`src/rtl/l3_port_arbiter_if.sv`:
```
// Bundle of L2-side and L3-side signals of the L3 port arbiter.
// master = arbiter view, slave = surrounding L2/L3 environment view.
interface l3_port_arbiter_if #(
  parameter int NUM_REQ = 4,
  parameter int ADDR_W  = 32,
  parameter int LINE_W  = 128
) ();
  localparam int GID_W = $clog2(NUM_REQ);

  logic [NUM_REQ-1:0]        l2_rd_req;
  logic [NUM_REQ-1:0]        l2_wb_req;
  logic [NUM_REQ*ADDR_W-1:0] l2_addr;
  logic [NUM_REQ*LINE_W-1:0] l2_wb_data;
  logic [NUM_REQ-1:0]        l2_rd_done;
  logic [NUM_REQ-1:0]        l2_wb_done;
  logic [LINE_W-1:0]         l2_rd_data;
  logic                      l3_rd_req;
  logic                      l3_wb_req;
  logic [ADDR_W-1:0]         l3_addr;
  logic [LINE_W-1:0]         l3_wb_data;
  logic                      L3_ready;
  logic [LINE_W-1:0]         l3_rd_data;
  logic                      write_back_to_L3_verified;
  logic [GID_W-1:0]          grant_id;
  logic                      busy;
  logic                      timeout_err;

  modport master (
    input  l2_rd_req, l2_wb_req, l2_addr, l2_wb_data,
    input  L3_ready, l3_rd_data, write_back_to_L3_verified,
    output l2_rd_done, l2_wb_done, l2_rd_data,
    output l3_rd_req, l3_wb_req, l3_addr, l3_wb_data,
    output grant_id, busy, timeout_err
  );

  modport slave (
    output l2_rd_req, l2_wb_req, l2_addr, l2_wb_data,
    output L3_ready, l3_rd_data, write_back_to_L3_verified,
    input  l2_rd_done, l2_wb_done, l2_rd_data,
    input  l3_rd_req, l3_wb_req, l3_addr, l3_wb_data,
    input  grant_id, busy, timeout_err
  );
endinterface

```
`src/rtl/l3_port_arbiter.sv`:
```
// Round-robin arbiter sharing one L3 port among NUM_REQ L2 caches,
// one outstanding transaction at a time, with registered outputs and a BUSY timeout.
module l3_port_arbiter #(
  parameter int NUM_REQ        = 4,
  parameter int ADDR_W         = 32,
  parameter int LINE_W         = 128,
  parameter int TIMEOUT_CYCLES = 255
) (
  input logic               clk,
  input logic               reset,
  l3_port_arbiter_if.master bus
);
  localparam int GID_W = $clog2(NUM_REQ);
  localparam int CNT_W = (TIMEOUT_CYCLES < 2) ? 1 : $clog2(TIMEOUT_CYCLES + 1);

  typedef enum logic [1:0] {IDLE, BUSY, RELEASE} state_t;

  state_t             state_reg, state_next;
  logic [GID_W-1:0]   rr_ptr_reg, rr_ptr_next;
  logic               mask_reg, mask_next;
  logic [GID_W-1:0]   grant_id_reg, grant_id_next;
  logic               op_wb_reg, op_wb_next;
  logic [ADDR_W-1:0]  l3_addr_reg, l3_addr_next;
  logic [LINE_W-1:0]  l3_wb_data_reg, l3_wb_data_next;
  logic               l3_rd_req_reg, l3_rd_req_next;
  logic               l3_wb_req_reg, l3_wb_req_next;
  logic [NUM_REQ-1:0] rd_done_reg, rd_done_next;
  logic [NUM_REQ-1:0] wb_done_reg, wb_done_next;
  logic [LINE_W-1:0]  rd_data_reg, rd_data_next;
  logic               busy_reg, busy_next;
  logic               timeout_err_reg, timeout_err_next;
  logic [CNT_W-1:0]   tmo_cnt_reg, tmo_cnt_next;

  // The previous grantee is excluded for the single IDLE cycle after RELEASE.
  logic [NUM_REQ-1:0] req_eligible;
  generate
    for (genvar gi = 0; gi < NUM_REQ; gi++) begin : g_req
      assign req_eligible[gi] = (bus.l2_rd_req[gi] | bus.l2_wb_req[gi]) &
                                ~(mask_reg && (grant_id_reg == GID_W'(gi)));
    end
  endgenerate

  logic             win_found;
  logic [GID_W-1:0] win_idx;
  logic [GID_W-1:0] cand_idx;

  // Scan from the farthest offset down so the closest requester to rr_ptr wins.
  always_comb begin
    win_found = 1'b0;
    win_idx   = rr_ptr_reg;
    cand_idx  = rr_ptr_reg;
    for (int k = NUM_REQ - 1; k >= 0; k--) begin
      cand_idx = rr_ptr_reg + GID_W'(k);
      if (req_eligible[cand_idx]) begin
        win_found = 1'b1;
        win_idx   = cand_idx;
      end
    end
  end

  logic done_hit;
  logic tmo_hit;
  assign done_hit = op_wb_reg ? bus.write_back_to_L3_verified : bus.L3_ready;
  assign tmo_hit  = (TIMEOUT_CYCLES != 0) &&
                    ((32'(tmo_cnt_reg) + 32'd1) == 32'(TIMEOUT_CYCLES));

  always_comb begin
    state_next       = state_reg;
    rr_ptr_next      = rr_ptr_reg;
    mask_next        = 1'b0;
    grant_id_next    = grant_id_reg;
    op_wb_next       = op_wb_reg;
    l3_addr_next     = l3_addr_reg;
    l3_wb_data_next  = l3_wb_data_reg;
    l3_rd_req_next   = l3_rd_req_reg;
    l3_wb_req_next   = l3_wb_req_reg;
    rd_done_next     = '0;
    wb_done_next     = '0;
    rd_data_next     = rd_data_reg;
    busy_next        = busy_reg;
    timeout_err_next = timeout_err_reg;
    tmo_cnt_next     = tmo_cnt_reg;

    unique case (state_reg)
      IDLE: begin
        if (win_found) begin
          grant_id_next   = win_idx;
          op_wb_next      = bus.l2_wb_req[win_idx];
          l3_addr_next    = bus.l2_addr[win_idx*ADDR_W +: ADDR_W];
          l3_wb_data_next = bus.l2_wb_data[win_idx*LINE_W +: LINE_W];
          l3_wb_req_next  = bus.l2_wb_req[win_idx];
          l3_rd_req_next  = ~bus.l2_wb_req[win_idx];
          busy_next       = 1'b1;
          tmo_cnt_next    = '0;
          state_next      = BUSY;
        end
      end
      BUSY: begin
        tmo_cnt_next = (&tmo_cnt_reg) ? tmo_cnt_reg : tmo_cnt_reg + CNT_W'(1);
        if (done_hit) begin
          l3_rd_req_next = 1'b0;
          l3_wb_req_next = 1'b0;
          if (op_wb_reg) begin
            wb_done_next[grant_id_reg] = 1'b1;
          end else begin
            rd_done_next[grant_id_reg] = 1'b1;
            rd_data_next               = bus.l3_rd_data;
          end
          state_next = RELEASE;
        end else if (tmo_hit) begin
          l3_rd_req_next   = 1'b0;
          l3_wb_req_next   = 1'b0;
          timeout_err_next = 1'b1;
          state_next       = RELEASE;
        end
      end
      RELEASE: begin
        rr_ptr_next  = grant_id_reg + GID_W'(1);
        tmo_cnt_next = '0;
        mask_next    = 1'b1;
        busy_next    = 1'b0;
        state_next   = IDLE;
      end
      default: state_next = IDLE;
    endcase
  end

  always_ff @(posedge clk) begin
    if (reset) begin
      state_reg       <= IDLE;
      rr_ptr_reg      <= '0;
      mask_reg        <= 1'b0;
      grant_id_reg    <= '0;
      op_wb_reg       <= 1'b0;
      l3_addr_reg     <= '0;
      l3_wb_data_reg  <= '0;
      l3_rd_req_reg   <= 1'b0;
      l3_wb_req_reg   <= 1'b0;
      rd_done_reg     <= '0;
      wb_done_reg     <= '0;
      rd_data_reg     <= '0;
      busy_reg        <= 1'b0;
      timeout_err_reg <= 1'b0;
      tmo_cnt_reg     <= '0;
    end else begin
      state_reg       <= state_next;
      rr_ptr_reg      <= rr_ptr_next;
      mask_reg        <= mask_next;
      grant_id_reg    <= grant_id_next;
      op_wb_reg       <= op_wb_next;
      l3_addr_reg     <= l3_addr_next;
      l3_wb_data_reg  <= l3_wb_data_next;
      l3_rd_req_reg   <= l3_rd_req_next;
      l3_wb_req_reg   <= l3_wb_req_next;
      rd_done_reg     <= rd_done_next;
      wb_done_reg     <= wb_done_next;
      rd_data_reg     <= rd_data_next;
      busy_reg        <= busy_next;
      timeout_err_reg <= timeout_err_next;
      tmo_cnt_reg     <= tmo_cnt_next;
    end
  end

  assign bus.l2_rd_done  = rd_done_reg;
  assign bus.l2_wb_done  = wb_done_reg;
  assign bus.l2_rd_data  = rd_data_reg;
  assign bus.l3_rd_req   = l3_rd_req_reg;
  assign bus.l3_wb_req   = l3_wb_req_reg;
  assign bus.l3_addr     = l3_addr_reg;
  assign bus.l3_wb_data  = l3_wb_data_reg;
  assign bus.grant_id    = grant_id_reg;
  assign bus.busy        = busy_reg;
  assign bus.timeout_err = timeout_err_reg;
endmodule

```
`src/flat_wrapper.sv`:
```
// flat-port wrapper written by rule: the top's interface ports become plain ports
module l3_port_arbiter_flat 
#(
  parameter int NUM_REQ        = 4,
  parameter int ADDR_W         = 32,
  parameter int LINE_W         = 128,
  parameter int TIMEOUT_CYCLES = 255
)
  (clk, reset, bus_l2_rd_req, bus_l2_wb_req, bus_l2_addr, bus_l2_wb_data, bus_L3_ready, bus_l3_rd_data, bus_write_back_to_L3_verified, bus_l2_rd_done, bus_l2_wb_done, bus_l2_rd_data, bus_l3_rd_req, bus_l3_wb_req, bus_l3_addr, bus_l3_wb_data, bus_grant_id, bus_busy, bus_timeout_err);
  l3_port_arbiter_if #(.NUM_REQ(NUM_REQ), .ADDR_W(ADDR_W), .LINE_W(LINE_W)) bus_i ();
  input logic clk;
  input logic reset;
  input wire logic [$bits(bus_i.l2_rd_req)-1:0] bus_l2_rd_req;
  input wire logic [$bits(bus_i.l2_wb_req)-1:0] bus_l2_wb_req;
  input wire logic [$bits(bus_i.l2_addr)-1:0] bus_l2_addr;
  input wire logic [$bits(bus_i.l2_wb_data)-1:0] bus_l2_wb_data;
  input wire logic [$bits(bus_i.L3_ready)-1:0] bus_L3_ready;
  input wire logic [$bits(bus_i.l3_rd_data)-1:0] bus_l3_rd_data;
  input wire logic [$bits(bus_i.write_back_to_L3_verified)-1:0] bus_write_back_to_L3_verified;
  output wire logic [$bits(bus_i.l2_rd_done)-1:0] bus_l2_rd_done;
  output wire logic [$bits(bus_i.l2_wb_done)-1:0] bus_l2_wb_done;
  output wire logic [$bits(bus_i.l2_rd_data)-1:0] bus_l2_rd_data;
  output wire logic [$bits(bus_i.l3_rd_req)-1:0] bus_l3_rd_req;
  output wire logic [$bits(bus_i.l3_wb_req)-1:0] bus_l3_wb_req;
  output wire logic [$bits(bus_i.l3_addr)-1:0] bus_l3_addr;
  output wire logic [$bits(bus_i.l3_wb_data)-1:0] bus_l3_wb_data;
  output wire logic [$bits(bus_i.grant_id)-1:0] bus_grant_id;
  output wire logic [$bits(bus_i.busy)-1:0] bus_busy;
  output wire logic [$bits(bus_i.timeout_err)-1:0] bus_timeout_err;
  assign bus_i.l2_rd_req = bus_l2_rd_req;
  assign bus_i.l2_wb_req = bus_l2_wb_req;
  assign bus_i.l2_addr = bus_l2_addr;
  assign bus_i.l2_wb_data = bus_l2_wb_data;
  assign bus_i.L3_ready = bus_L3_ready;
  assign bus_i.l3_rd_data = bus_l3_rd_data;
  assign bus_i.write_back_to_L3_verified = bus_write_back_to_L3_verified;
  assign bus_l2_rd_done = bus_i.l2_rd_done;
  assign bus_l2_wb_done = bus_i.l2_wb_done;
  assign bus_l2_rd_data = bus_i.l2_rd_data;
  assign bus_l3_rd_req = bus_i.l3_rd_req;
  assign bus_l3_wb_req = bus_i.l3_wb_req;
  assign bus_l3_addr = bus_i.l3_addr;
  assign bus_l3_wb_data = bus_i.l3_wb_data;
  assign bus_grant_id = bus_i.grant_id;
  assign bus_busy = bus_i.busy;
  assign bus_timeout_err = bus_i.timeout_err;
  l3_port_arbiter #(.NUM_REQ(NUM_REQ), .ADDR_W(ADDR_W), .LINE_W(LINE_W), .TIMEOUT_CYCLES(TIMEOUT_CYCLES)) u_core (.clk(clk), .reset(reset), .bus(bus_i));
endmodule
```
`config.mk`:
```
export PLATFORM = ihp-sg13g2
export DESIGN_NAME = l3_port_arbiter_flat
export DESIGN_NICKNAME = d
export VERILOG_FILES = /design/src/rtl/l3_port_arbiter_if.sv /design/src/rtl/l3_port_arbiter.sv /design/src/flat_wrapper.sv
export SDC_FILE = /design/constraint.sdc
export NUM_CORES = 1
export LEC_CHECK = 0
export ABC_AREA = 0
export CAP_MARGIN = 0
export CORE_AREA = 18 18 349 352
export DETAILED_ROUTE_END_ITERATION = 6
export DIE_AREA = 0 0 367 370
export DONT_BUFFER_PORTS = 1
export PLACE_DENSITY_LB_ADDON = 0.3
export SYNTH_ARGS = -nofsm -noshare
export SYNTH_HDL_FRONTEND = slang
export SYNTH_SLANG_ARGS = --single-unit
```
`constraint.sdc`:
```
create_clock -name clk -period 2.15 [get_ports clk]
set_input_delay 0.43 -clock clk [delete_from_list [all_inputs] [get_ports clk]]
set_output_delay 0.43 -clock clk [all_outputs]
set_load 0.01 [all_outputs]
```
---- Word-level counts from Yosys, hierarchy flattened ----
Cells that the tools add are included.
word-level totals
  bits in registers ....................... 316
  input bits .............................. 780
  output and inout port bits .............. 302
  logic and storage cells ................. 112
cells by class
  add/subtract/negate cells ............... 6
  order comparisons ....................... 7
  eq/ne operators ......................... 9
  shift-type cells ........................ 2
  muxes and demuxes ....................... 37
  bitwise operators ....................... 16
  reduce and logical (&&, ||, !) cells .... 20
operators by type and width
  cell                   number
  $shiftx A512 B10 Y128  1
  $shiftx A128 B8 Y32    1
  $eq A32 B8 Y1 const B  1
  $pmux W8 S3            1
  $lt A2 B3 Y1 const B   6
  $mux W1                17
  $mux W8                2
  $mux W2                7
  $reduce_and A3 Y1      4
  $bmux W1 S2            5
  $add A8 B1 Y9 const B  1
  $add A8 B1 Y8 const B  1
  $not A1 Y1             8
  $reduce_and A8 Y1      1
  $reduce_or A4 Y1       2
  $eq A2 B2 Y1 const B   3
  $pmux W1 S2            3
  $reduce_and A2 Y1      3
  $logic_and A1 B1 Y1    5
  $add A2 B1 Y2 const B  2
  $add A2 B2 Y2 const B  2
  $and A1 B1 Y1          4
  $eq A2 B1 Y1 const B   2
  $logic_not A2 Y1       2
  9 further kinds        13

---- Longest topological paths before layout ----
Gate-level depths: netlist (run 1).
  depth in word-level cells ............... 15
  depth in mapped cells ................... 13
  depth with buffers taken out ............ 7

---- Worst setup path before layout (run 1) ----
Ideal clock, no wire load.
  kind .................................... in2reg
  from .................................... input port bus_l2_wb_req[2]
  to ...................................... register u_core.l3_addr_reg[18] (netlist: u_core.bus.l3_addr[18])
  library setup time ...................... 0.120 ns
  arrival ................................. 1.578 ns
  required time ........................... 2.030 ns
  setup slack ............................. 0.451 ns
  stages on the path ...................... 11
  buffers on the path ..................... 4
  cells stage by stage .................... or2_1 > buf_1 > and2_1 > a21o_1 > a221oi_1 > buf_8 > buf_16 > buf_16 > mux2_1 > a22oi_1 > nand2_1
on the way
  word-level cells in the longest chain between the ends .. 9
  elaborated cells between the ends (all ways) .. 20
  those cells by class .................... shift: 1; mux: 16; bitwise: 2; reduce/logical: 1
RTL lines
  what                                                             line                    source
  start, declared                                                  flat_wrapper.sv:14      input wire logic [$bits(bus_i.l2_wb_req)-1:0] bus_l2_wb_req;
  $or A1 B1 Y1 (*)                                                 l3_port_arbiter.sv:38   assign req_eligible[gi] = (bus.l2_rd_req[gi] | bus.l2_wb_req[gi]) &
  $and A1 B1 Y1 (*)                                                l3_port_arbiter.sv:38
  $bmux W1 S2                                                      l3_port_arbiter.sv:54   if (req_eligible[cand_idx]) begin
  $mux W1 (not written as such)                                    l3_port_arbiter.sv:54
  $mux W2 / $mux W1 (equally long branches) (4 in a row)           l3_port_arbiter.sv:54
  $shiftx A128 B8 Y32 / $reduce_and A2 Y1 (equally long branches)  n/a
  end signal, assigned                                             l3_port_arbiter.sv:151  l3_addr_reg <= l3_addr_next;
  end, declared                                                    l3_port_arbiter.sv:23   logic [ADDR_W-1:0] l3_addr_reg, l3_addr_next;
Every way passes the cells marked *; elsewhere a longest branch is shown, timed or not. The select of a mux whose other input is x is not followed.
A chain may end at the register's enable or synchronous reset.

---- Final worst setup path (run 1) ----
  from .................................... register u_core.grant_id_reg[1] (netlist: u_core.bus.grant_id[1])
  to ...................................... register u_core.l3_wb_data_reg[87] (netlist: u_core.bus.l3_wb_data[87])
on the way
  word-level cells in the longest chain between the ends .. 11
  elaborated cells between the ends (all ways) .. 34
  those cells by class .................... eq/ne: 3; shift: 1; mux: 16; bitwise: 8; reduce/logical: 6
RTL lines
  what                                                               line                    source
  start, declared                                                    l3_port_arbiter.sv:21   logic [GID_W-1:0] grant_id_reg, grant_id_next;
  start signal, assigned                                             l3_port_arbiter.sv:149  grant_id_reg <= grant_id_next;
  $eq A2 B1 Y1 (tied with other cells)                               l3_port_arbiter.sv:39   ~(mask_reg && (grant_id_reg == GID_W'(gi)));
  $logic_and A1 B1 Y1                                                l3_port_arbiter.sv:39
  $not A1 Y1                                                         l3_port_arbiter.sv:39
  $and A1 B1 Y1                                                      l3_port_arbiter.sv:38
  $bmux W1 S2                                                        l3_port_arbiter.sv:54
  $mux W1 (not written as such)                                      l3_port_arbiter.sv:54
  $mux W2 / $mux W1 (equally long branches) (4 in a row)             l3_port_arbiter.sv:54
  $shiftx A512 B10 Y128 / $reduce_and A2 Y1 (equally long branches)  n/a
  end signal, assigned                                               l3_port_arbiter.sv:152  l3_wb_data_reg <= l3_wb_data_next;
  end, declared                                                      l3_port_arbiter.sv:24   logic [LINE_W-1:0] l3_wb_data_reg, l3_wb_data_next;
Several ways; a longest one is shown, not always the timed one. The select of a mux whose other input is x is not followed.

==> results.py, run 1 <==
metrics = {
    "outcome": {
        "status": "finished clean",
    },
    "sta": {
        "max_freq_mhz": 488.9,
        "skew_ns": 0.007078,
        "post-route-period-util_pct": 95.13,
        "final_hold_viol_count": 0,
        "drv_fanout": 0,
        "slew-limit-headroom_pct": 87.03,
        "tightest_slew_ns": 0.3252,
        "drv_slew": 0,
        "finalSetupViolCount": 0,
        "min_period_ns": 2.045,
        "hold_ws_ns": 0.2181,
        "rsz0062_at_grt": "yes",
    },
    "worst_setup_path": {
        "critPathArrivalTime_ns": 2.21,
        "worst-path-max-fanout": 8,
        "ff2ff_path_depth": 15,
        "start_kind": "flop",
        "crit_type": "reg -> reg",
        "endpoint_kind": "flop",
        "worstPathRequired_ns": 2.31,
    },
    "floorplanning": {
        "ios": 1082,
        "core-area_um2": 110000,
        "dieWidth_um": 367,
        "die_area_um2": 135800,
        "die_y_um": 370,
        "start_util_pct": 30.18,
        "row_count": 88,
        "taps": 0,
    },
    "global_route": {
        "grt_busiest_layer": "Metal2",
        "grt_max_degree": 153,
        "grt_antenna_before_repair": 0,
        "globalRouteOverflowTotal": 0,
        "use_metal3_pct": 16.46,
        "metal2_usage_pct": 22.47,
        "grt_use_total_pct": 9.842,
        "metal4_usage_pct": 0.6950,
        "grt_pass1_wl_um": 143500,
        "grt_pass1_vias": 14730,
    },
    "layout": {
        "final_cells": 2266,
        "area_growth_pct": 11.17,
        "fill_cells": 7093,
        "drive_gt1_share_pct": 6.222,
        "fin_nets": 3047,
        "num_antenna_cells": 0,
    },
    "pwr": {
        "p_leak_uw": 4.759,
        "irDropWorstVdd_uv": 7582,
        "p_per_area_nw_per_um2": 448.7,
        "power_uw": 16560,
    },
    "routing": {
        "viasPerCell": 6.365,
        "wirelength_um": 109000,
        "wire_per_inst_um": 48.09,
        "drt_iter0_markers": 819,
        "drt_pre_antenna_iters": 4,
        "drcViolationCount": 0,
        "vias": 14423,
        "ant_nets": 0,
    },
    "clock_tree": {
        "clk_pin_slew_ns": 0.03,
        "tritoncts": "built",
        "clock-sinks": 316,
        "cts-root-buf": "buf_16",
        "cts_htree_levels": 3,
        "clock_latency_ns": 0.28,
        "clockBufferDepth": 3,
        "numCtsBuffers": 49,
    },
    "logic_synthesis": {
        "seq_area_frac_synth_pct": 46.63,
        "yosysWarnings": 1,
        "synth_flop_cell": "dfrbpq_1",
        "ys_seq_elements": 316,
        "avgSynthCellArea_um2": 18.48,
        "yosysUniqueCellTypes": 33,
        "synthesis.area_um2": 33210,
        "syn-instance-count": 1797,
    },
    "placed_design": {
        "dpl.cell_count": 2178,
        "gp_congestion": 0.8003,
        "portBuffers": 0,
        "dp_hpwl_um": 95250,
    },
    "min_path": {
        "worstHoldPathType": "in -> reg",
        "holdPathStages": 1,
    },
    "job": {
        "cap_violations": 0,
    },
}
cells in the mapped netlist, types with 5 or more instances:
| library cell | number | area [um^2] |
|---|---|---|
| buf_2 | 14 | 127.0 |
| buf_16 | 49 | 2223 |
| buf_8 | 22 | 518.9 |
| o21ai_1 | 9 | 81.65 |
| buf_4 | 20 | 290.3 |
| nor3_1 | 6 | 54.43 |
| dfrbpq_1 | 316 | 15480 |
| and2_1 | 5 | 45.36 |
| mux2_1 | 323 | 5861 |
| nor2_1 | 23 | 166.9 |
| nand2_1 | 593 | 4304 |
| a21oi_1 | 146 | 1325 |
| a22oi_1 | 164 | 1779 |
| nor2b_1 | 6 | 54.43 |
| inv_1 | 10 | 54.43 |
| nand3_1 | 5 | 45.36 |
| buf_1 | 51 | 370.1 |
placed cells by master (no fill, tap or decap):
cell | Yosys | routed
buf_2 | 14 | 28
and2_2 | 1 | 1
mux2_2 | 0 | 2
a21o_1 | 3 | 3
nand2_2 | 1 | 1
or2_1 | 4 | 4
dfrbpq_2 | 0 | 1
buf_4 | 20 | 23
nor3_1 | 6 | 6
nand2_1 | 593 | 593
nand4_1 | 2 | 2
a21oi_1 | 146 | 146
nand3b_1 | 4 | 4
and3_1 | 2 | 2
buf_16 | 49 | 55
dfrbpq_1 | 316 | 315
tiehi | 1 | 316
nor2b_2 | 1 | 2
a22oi_1 | 164 | 164
nor4_1 | 2 | 2
and2_1 | 5 | 5
nor2_2 | 2 | 2
buf_1 | 51 | 180
or4_1 | 2 | 2
a221oi_1 | 4 | 4
inv_1 | 10 | 10
nand3_1 | 5 | 5
nor4_2 | 1 | 1
nand2b_1 | 4 | 4
buf_8 | 22 | 23
nor2b_1 | 6 | 5
o21ai_1 | 9 | 9
mux2_1 | 323 | 321
nor2_1 | 23 | 23
inv_4 | 0 | 1
nor3_2 | 1 | 1
final timing paths:
kind / from / endpoint / slack [ns]
worst max register to register: u_core.bus.grant_id[1]$_SDFFE_PP0P_ / u_core.bus.l3_wb_data[87]$_SDFFE_PP0P_ / 0.10
worst max-delay path: u_core.bus.grant_id[1]$_SDFFE_PP0P_ / u_core.bus.l3_wb_data[87]$_SDFFE_PP0P_ / 0.10
worst min-delay path: reset / u_core.bus.l2_rd_data[123]$_SDFFE_PP0P_ / 0.22
worst min register to register: u_core.tmo_cnt_reg[7]$_SDFFE_PP0P_ / u_core.tmo_cnt_reg[7]$_SDFFE_PP0P_ / 0.30
cell type report:
| class | instances | area, um^2 | share of cell area [%] |
|---|---|---|---|
| tie | 316 | 2293 | 6.213 |
| clock inverter | 1 | 10.89 | 0.02949 |
| timing repair buffer | 260 | 2709 | 7.338 |
| sequential | 316 | 15480 | 41.94 |
| inverter | 10 | 54.43 | 0.1475 |
| multi-input combinational | 1314 | 14140 | 38.31 |
| clock buffer | 49 | 2223 | 6.021 |
logic make-up after synthesis:
group	Yosys count	synth area share [%]
buf+inv	166	10.79
mux	323	17.65
flops	316	46.63
simple gates	665	15.02
compound gates	326	9.884
other cells	1	0.02186
what timing repair did:
item / in CTS / in global routing
endpoints found under the setup margin: 111 / 101
setup buffers: 39 / 10
resized for setup: 38 / 45
hold buffers: 0 / 0
pin swaps: 14 / 8
through the flow:
stage | cell area, um^2 | worst slack [ns] | TNS, ns | util, %
finish | 36910 | 0.1047 | 0 | 33.55
global route | 36910 | -0.03495 | -0.1660 | 33.55
CTS | 36780 | -0.04683 | -0.1786 | 33.44
detailed placement | 34140 | -0.5485 | -37.15 | 31.04
global placement | 34140 | -0.4507 | -27.54 | 31.04
floorplan | 35490 | 0.4515 | 0 | -
power breakdown:
part           switching [uW]  total [uW]  internal, uW
Sequential                579        9340          8760
Clock                    1810        5140          3320
Combinational            1010        2090          1080
Total                    3400       16600         13200
per-layer routing:
| layer | share of wire (%) | routed length, um | vias up |
|---|---|---|---|
| Metal2 | 49 | 53190 | 6965 |
| Metal5 | 0.69 | 749 | - |
| Metal1 | - | - | 7096 |
| Metal3 | 47 | 51450 | 344 |
| Metal4 | 3.3 | 3585 | 18 |
critical path, stage by stage (launching register included):
cell and delay [ns]:
dfrbpq_2 0.19, buf_8 0.08, nor2_2 0.06, buf_2 0.09
a21o_1 0.11, nand3_1 0.12, a221oi_1 0.24, buf_2 0.18
buf_8 0.10, buf_1 0.12, buf_8 0.12, buf_8 0.09
buf_4 0.11, mux2_1 0.17, a22oi_1 0.10, nand2_1 0.06
(Power assumes the default switching activity.)
==> run 2, diff against run 1 <==
Settings changed: REMOVE_ABC_BUFFERS set to 1.
==> results.py, run 2 (synthesized netlist as in run 1, its figures left out) <==
metrics = {
    "job": {
        "cap_violations": 0,
    },
    "placed_design": {
        "portBuffers": 0,
        "dp_hpwl_um": 100600,
        "dpl.cell_count": 2202,
        "gp_congestion": 0.7969,
    },
    "routing": {
        "dr_wl_metal3_um": 55700,
        "drt_iter0_markers": 981,
        "wire_per_inst_um": 50.37,
        "routed-wl-metal4_um": 3907,
        "viasPerCell": 6.409,
        "drcViolationCount": 0,
        "ant_nets": 0,
        "drt_pre_antenna_iters": 4,
        "wirelength_um": 113900,
        "metal2_length_um": 54210,
        "vias": 14491,
    },
    "global_route": {
        "grt_busiest_layer": "Metal2",
        "metal2_usage_pct": 23.54,
        "grt_use_total_pct": 10.29,
        "use_metal3_pct": 17.87,
        "grt_max_degree": 153,
        "grt_antenna_before_repair": 2,
        "globalRouteOverflowTotal": 0,
        "grt_pass1_wl_um": 148100,
        "grt_pass1_vias": 14574,
        "metal4_usage_pct": 0.2235,
    },
    "floorplanning": {
        "die_area_um2": 135800,
        "start_util_pct": 30.18,
        "row_count": 88,
        "dieWidth_um": 367,
        "core-area_um2": 110000,
        "die_y_um": 370,
        "ios": 1082,
        "taps": 0,
    },
    "worst_setup_path": {
        "worst-path-max-fanout": 8,
        "critPathArrivalTime_ns": 2.18,
        "worstPathRequired_ns": 2.31,
        "endpoint_kind": "flop",
        "start_kind": "flop",
        "crit_type": "reg -> reg",
    },
    "pwr": {
        "power_uw": 16530,
        "irDropWorstVdd_uv": 14400,
        "p_per_area_nw_per_um2": 449.4,
        "p_leak_uw": 4.773,
    },
    "clock_tree": {
        "clockBufferDepth": 3,
        "cts_htree_levels": 3,
        "clock-sinks": 316,
        "clk_pin_slew_ns": 0.03,
        "numCtsBuffers": 49,
        "clock_latency_ns": 0.28,
        "cts_hold_buf": 0,
        "tritoncts": "built",
        "cts-root-buf": "buf_16",
    },
    "min_path": {
        "worstHoldPathType": "in -> reg",
    },
    "outcome": {
        "status": "finished clean",
    },
    "layout": {
        "final_cells": 2261,
        "final_common_cell": "nand2_1",
        "fin_nets": 3041,
        "drive_gt1_share_pct": 6.549,
        "area_growth_pct": 10.78,
        "mostFrequentLayoutCells": "nand2_1 (593), mux2_1 (323), tiehi (316), dfrbpq_1 (314), buf_1 (165)",
        "fin_util_pct": 33.44,
    },
    "sta": {
        "post-route-period-util_pct": 93.99,
        "min_period_ns": 2.021,
        "drv_fanout": 0,
        "tightest_slew_ns": 0.3694,
        "finalSetupViolCount": 0,
        "tns_ns": 0,
        "max_freq_mhz": 494.8,
        "final_hold_viol_count": 0,
        "drv_slew": 0,
        "skew_ns": 0.007146,
        "slew-limit-headroom_pct": 85.27,
    },
}
-- run 2: cell types whose count changed in the layout (fill, tap and decap cells not counted), moves of 2 or more --
| cell | delta |
|---|---|
| buf_4 | -11 |
| mux2_2 | -2 |
| buf_1 | -15 |
| mux2_1 | +2 |
| buf_2 | +23 |
| buf_8 | -3 |
-- run 2: critical path, stage by stage, from the launching register on --
cell	delay [ns]
dfrbpq_2	0.20
nand3b_1	0.14
buf_2	0.11
nand2_2	0.04
nand3_1	0.10
a221oi_1	0.17
buf_4	0.17
buf_16	0.10
buf_16	0.08
buf_2	0.10
buf_4	0.11
buf_2	0.10
buf_8	0.09
mux2_1	0.18
a22oi_1	0.15
nand2_1	0.08
-- run 2: power breakdown --
group	switching (uW)	total (uW)	internal [uW]
Clock	1830	5150	3320
Sequential	572	9330	8760
Combinational	997	2050	1050
Total	3400	16500	13100
-- run 2: layout make-up --
type / instances / area [um^2]
antenna: 1 / 5.443
clock buffer: 49 / 2223
clock inverter: 1 / 10.89
fill: 7053 / 73230
inverter: 10 / 54.43
multi-input combinational: 1314 / 14130
sequential: 316 / 15480
tie: 316 / 2293
timing repair buffer: 254 / 2578
-- run 2: routing by layer --
layer   vias up  share of wire (%)
Metal1     7082                  -
Metal4        4                3.4
Metal3      381                 49
Metal2     7024                 48
Metal5        -              0.056
-- run 2: final timing paths --
kind | startpoint | cells after the start | slack, ns | end
setup reg to reg | u_core.bus.grant_id[0]$_SDFFE_PP0P_ | 15 | 0.13 | u_core.bus.l3_addr[8]$_SDFFE_PP0P_
hold reg to reg | u_core.tmo_cnt_reg[7]$_SDFFE_PP0P_ | 2 | 0.29 | u_core.tmo_cnt_reg[7]$_SDFFE_PP0P_
hold / removal | reset | 1 | 0.22 | u_core.bus.l2_rd_data[13]$_SDFFE_PP0P_
setup / recovery | u_core.bus.grant_id[0]$_SDFFE_PP0P_ | 15 | 0.13 | u_core.bus.l3_addr[8]$_SDFFE_PP0P_
-- run 2: through the flow --
stage | cell area [um^2] | setup slack (ns) | hold slack [ns]
6_report | 36780 | 0.1292 | 0.2206
5_1_grt | 36780 | -0.01683 | 0.1779
4_1_cts | 36620 | 0.02307 | 0.1884
3_5_place_dp | 34350 | -0.6215 | 0.2794
3_3_place_gp | 34340 | -0.4584 | 0.2806
2_1_floorplan | 31960 | -15.27 | 0.2642
-- run 2: what timing repair did --
item                                    CTS  global route
endpoints found under the setup margin  158           100
setup buffers                             3             5
gates resized for setup                   3            26
pin swaps                                 3             7
==> run 3, diff against run 2 <==
Clock period 2.15 ns to 2.05 ns, I/O delays scaled along.
==> results.py, run 3 (synthesized netlist as in run 1, its figures left out) <==
metrics = {
    "outcome": {
        "status": "finished clean",
    },
    "layout": {
        "final_cells": 2276,
        "area_growth_pct": 12.81,
        "mostFrequentLayoutCells": "nand2_1 (591), mux2_1 (322), tiehi (316), dfrbpq_1 (314), a22oi_1 (164)",
        "post-route-cell-area_um2": 37460,
        "fin_util_pct": 34.05,
        "drive_gt1_share_pct": 8.440,
        "fin_nets": 3056,
        "final_common_cell": "nand2_1",
    },
    "global_route": {
        "globalRouteOverflowTotal": 0,
        "grt_pass1_wl_um": 148300,
        "grt_antenna_before_repair": 3,
        "grt_max_degree": 153,
        "grt_pass1_vias": 14650,
        "grt_use_total_pct": 10.28,
    },
    "pwr": {
        "p_leak_uw": 4.743,
        "irDropWorstVdd_uv": 7542,
        "p_per_area_nw_per_um2": 467.7,
    },
    "sta": {
        "rsz0062_at_grt": "yes",
        "min_period_ns": 1.937,
        "slew-limit-headroom_pct": 78.80,
        "post-route-period-util_pct": 94.50,
        "worst_slack_ns": 0.1127,
        "tightest_slew_ns": 0.5314,
        "drv_slew": 0,
        "skew_ns": 0.007530,
        "drv_fanout": 0,
        "finalSetupViolCount": 0,
        "final_hold_viol_count": 0,
        "max_freq_mhz": 516.2,
    },
    "worst_setup_path": {
        "endpoint_kind": "flop",
        "crit_chain": "buf_1 > nor2_2 > a21o_1 > nand3_1 > a221oi_1 > buf_4 > buf_16 > buf_16 > buf_16 > buf_1 > mux2_1 > a22oi_1 > nand2_1",
        "cpMostUsedCell": "buf_16",
        "slowest_delay_ns": 0.22,
        "critPathArrivalTime_ns": 2.09,
        "reg2reg_from": "u_core.bus.grant_id[0]$_SDFFE_PP0P_",
        "crit_type": "reg -> reg",
        "slowest_stage": "mux2_1",
        "worstPathRequired_ns": 2.21,
        "rr_endpoint": "u_core.bus.l3_addr[3]$_SDFFE_PP0P_",
        "worst-path-max-fanout": 8,
        "r2r_setup_slack_ns": 0.11,
        "start_kind": "flop",
        "ff2ff_path_depth": 13,
    },
    "routing": {
        "drcViolationCount": 0,
        "routed-wl-metal4_um": 3467,
        "drt_pre_antenna_iters": 4,
        "viasPerCell": 6.444,
        "wire_per_inst_um": 50.25,
        "ant_nets": 0,
        "vias": 14666,
        "wirelength_um": 114400,
        "dr_wl_metal3_um": 55690,
        "drt_iter0_markers": 851,
        "metal2_length_um": 55160,
    },
    "min_path": {
        "hold_start": "reset",
        "holdPathStages": 1,
        "hold_path_end": "u_core.bus.l2_rd_data[13]$_SDFFE_PP0P_",
        "worstHoldPathType": "in -> reg",
    },
    "clock_tree": {
        "clk_pin_slew_ns": 0.03,
        "tritoncts": "built",
        "clock-sinks": 316,
        "cts-root-buf": "buf_16",
        "clockBufferDepth": 3,
        "clock_latency_ns": 0.28,
        "cts_hold_buf": 0,
        "cts_htree_levels": 3,
        "numCtsBuffers": 49,
    },
    "floorplanning": {
        "die_area_um2": 135800,
        "row_count": 88,
        "core-area_um2": 110000,
        "start_util_pct": 30.18,
        "taps": 0,
        "die_y_um": 370,
        "ios": 1082,
        "dieWidth_um": 367,
    },
    "placed_design": {
        "dp_hpwl_um": 100800,
        "gp_congestion": 0.7966,
        "dpl.cell_count": 2202,
        "portBuffers": 0,
        "pre_cts_slack_ns": -0.5329,
        "placed_area_um2": 34560,
    },
    "job": {
        "cap_violations": 0,
    },
}
==> run 3: timing repair <==
item / in CTS / in global routing
gates cloned: 0 / 0
setup buffers: 2 / 25
resized for setup: 14 / 72
pin swaps: 6 / 28
endpoints found under the setup margin: 157 / 134
==> run 3: how the worst max path moves through the flow <==
stage,from,endpoint,slack [ns],depth (start not counted)
after floorplan,bus_l2_wb_req[2],u_core.bus.l3_wb_req$_SDFFE_PP0P_,-15.35,7
after global placement,bus_l2_wb_req[2],u_core.bus.l3_wb_data[70]$_SDFFE_PP0P_,-0.48,13
after detailed placement,bus_l2_wb_req[2],u_core.bus.l3_wb_data[101]$_SDFFE_PP0P_,-0.53,14
after CTS,u_core.bus.grant_id[0]$_SDFFE_PP0P_,u_core.bus.l3_wb_data[4]$_SDFFE_PP0P_,0.001,14
after global routing,u_core.mask_reg$_SDFF_PP0_,u_core.bus.l3_wb_data[38]$_SDFFE_PP0P_,-0.08,14
final,u_core.bus.grant_id[0]$_SDFFE_PP0P_,u_core.bus.l3_addr[3]$_SDFFE_PP0P_,0.11,13
==> run 3: area by class of cell <==
class / instances / area [um^2]
tie cells: 316 / 2293
repair buffers: 269 / 3246
flip-flops and latches: 316 / 15480
fillers: 7058 / 72550
inverters: 10 / 54.43
multi-input cells: 1314 / 14140
clock buffers: 49 / 2223
diodes: 1 / 5.443
clock inverters: 1 / 10.89
==> run 3: worst max-delay path: cells and delay by family, from the launching register on <==
kind                   cells  cell delay [ns]
buffers and inverters      6             0.67
AOI/OAI and AO/OA          3             0.49
and+or+nand+nor            3             0.26
muxes                      1             0.22
DFF                        1             0.18
==> run 3: metal layers <==
metal / vias to the layer above / global-route usage [%] / share of wire [%]
Metal4: 13 / 0.2756 / 3.0
Metal3: 371 / 17.76 / 49
Metal2: 7180 / 23.55 / 48
Metal5: - / 0 / 0.045
Metal1: 7102 / - / -
==> run 3: per-stage QoR <==
step           TNS [ns]  power, uW  hold WS (ns)
3_3_place_gp     -52.90      11980        0.2806
2_1_floorplan  -2679.67      13610        0.2642
3_5_place_dp     -57.35      12030        0.2941
5_1_grt         -0.9677      18080        0.1715
6_report              0      17520        0.1997
4_1_cts               0      17470        0.1691
==> run 3: power by group <==
part | total [uW] | internal, uW | switching (uW)
clock network | 5400 | 3480 | 1910
logic | 2330 | 1250 | 1090
registers | 9790 | 9180 | 602
total | 17500 | 13900 | 3600
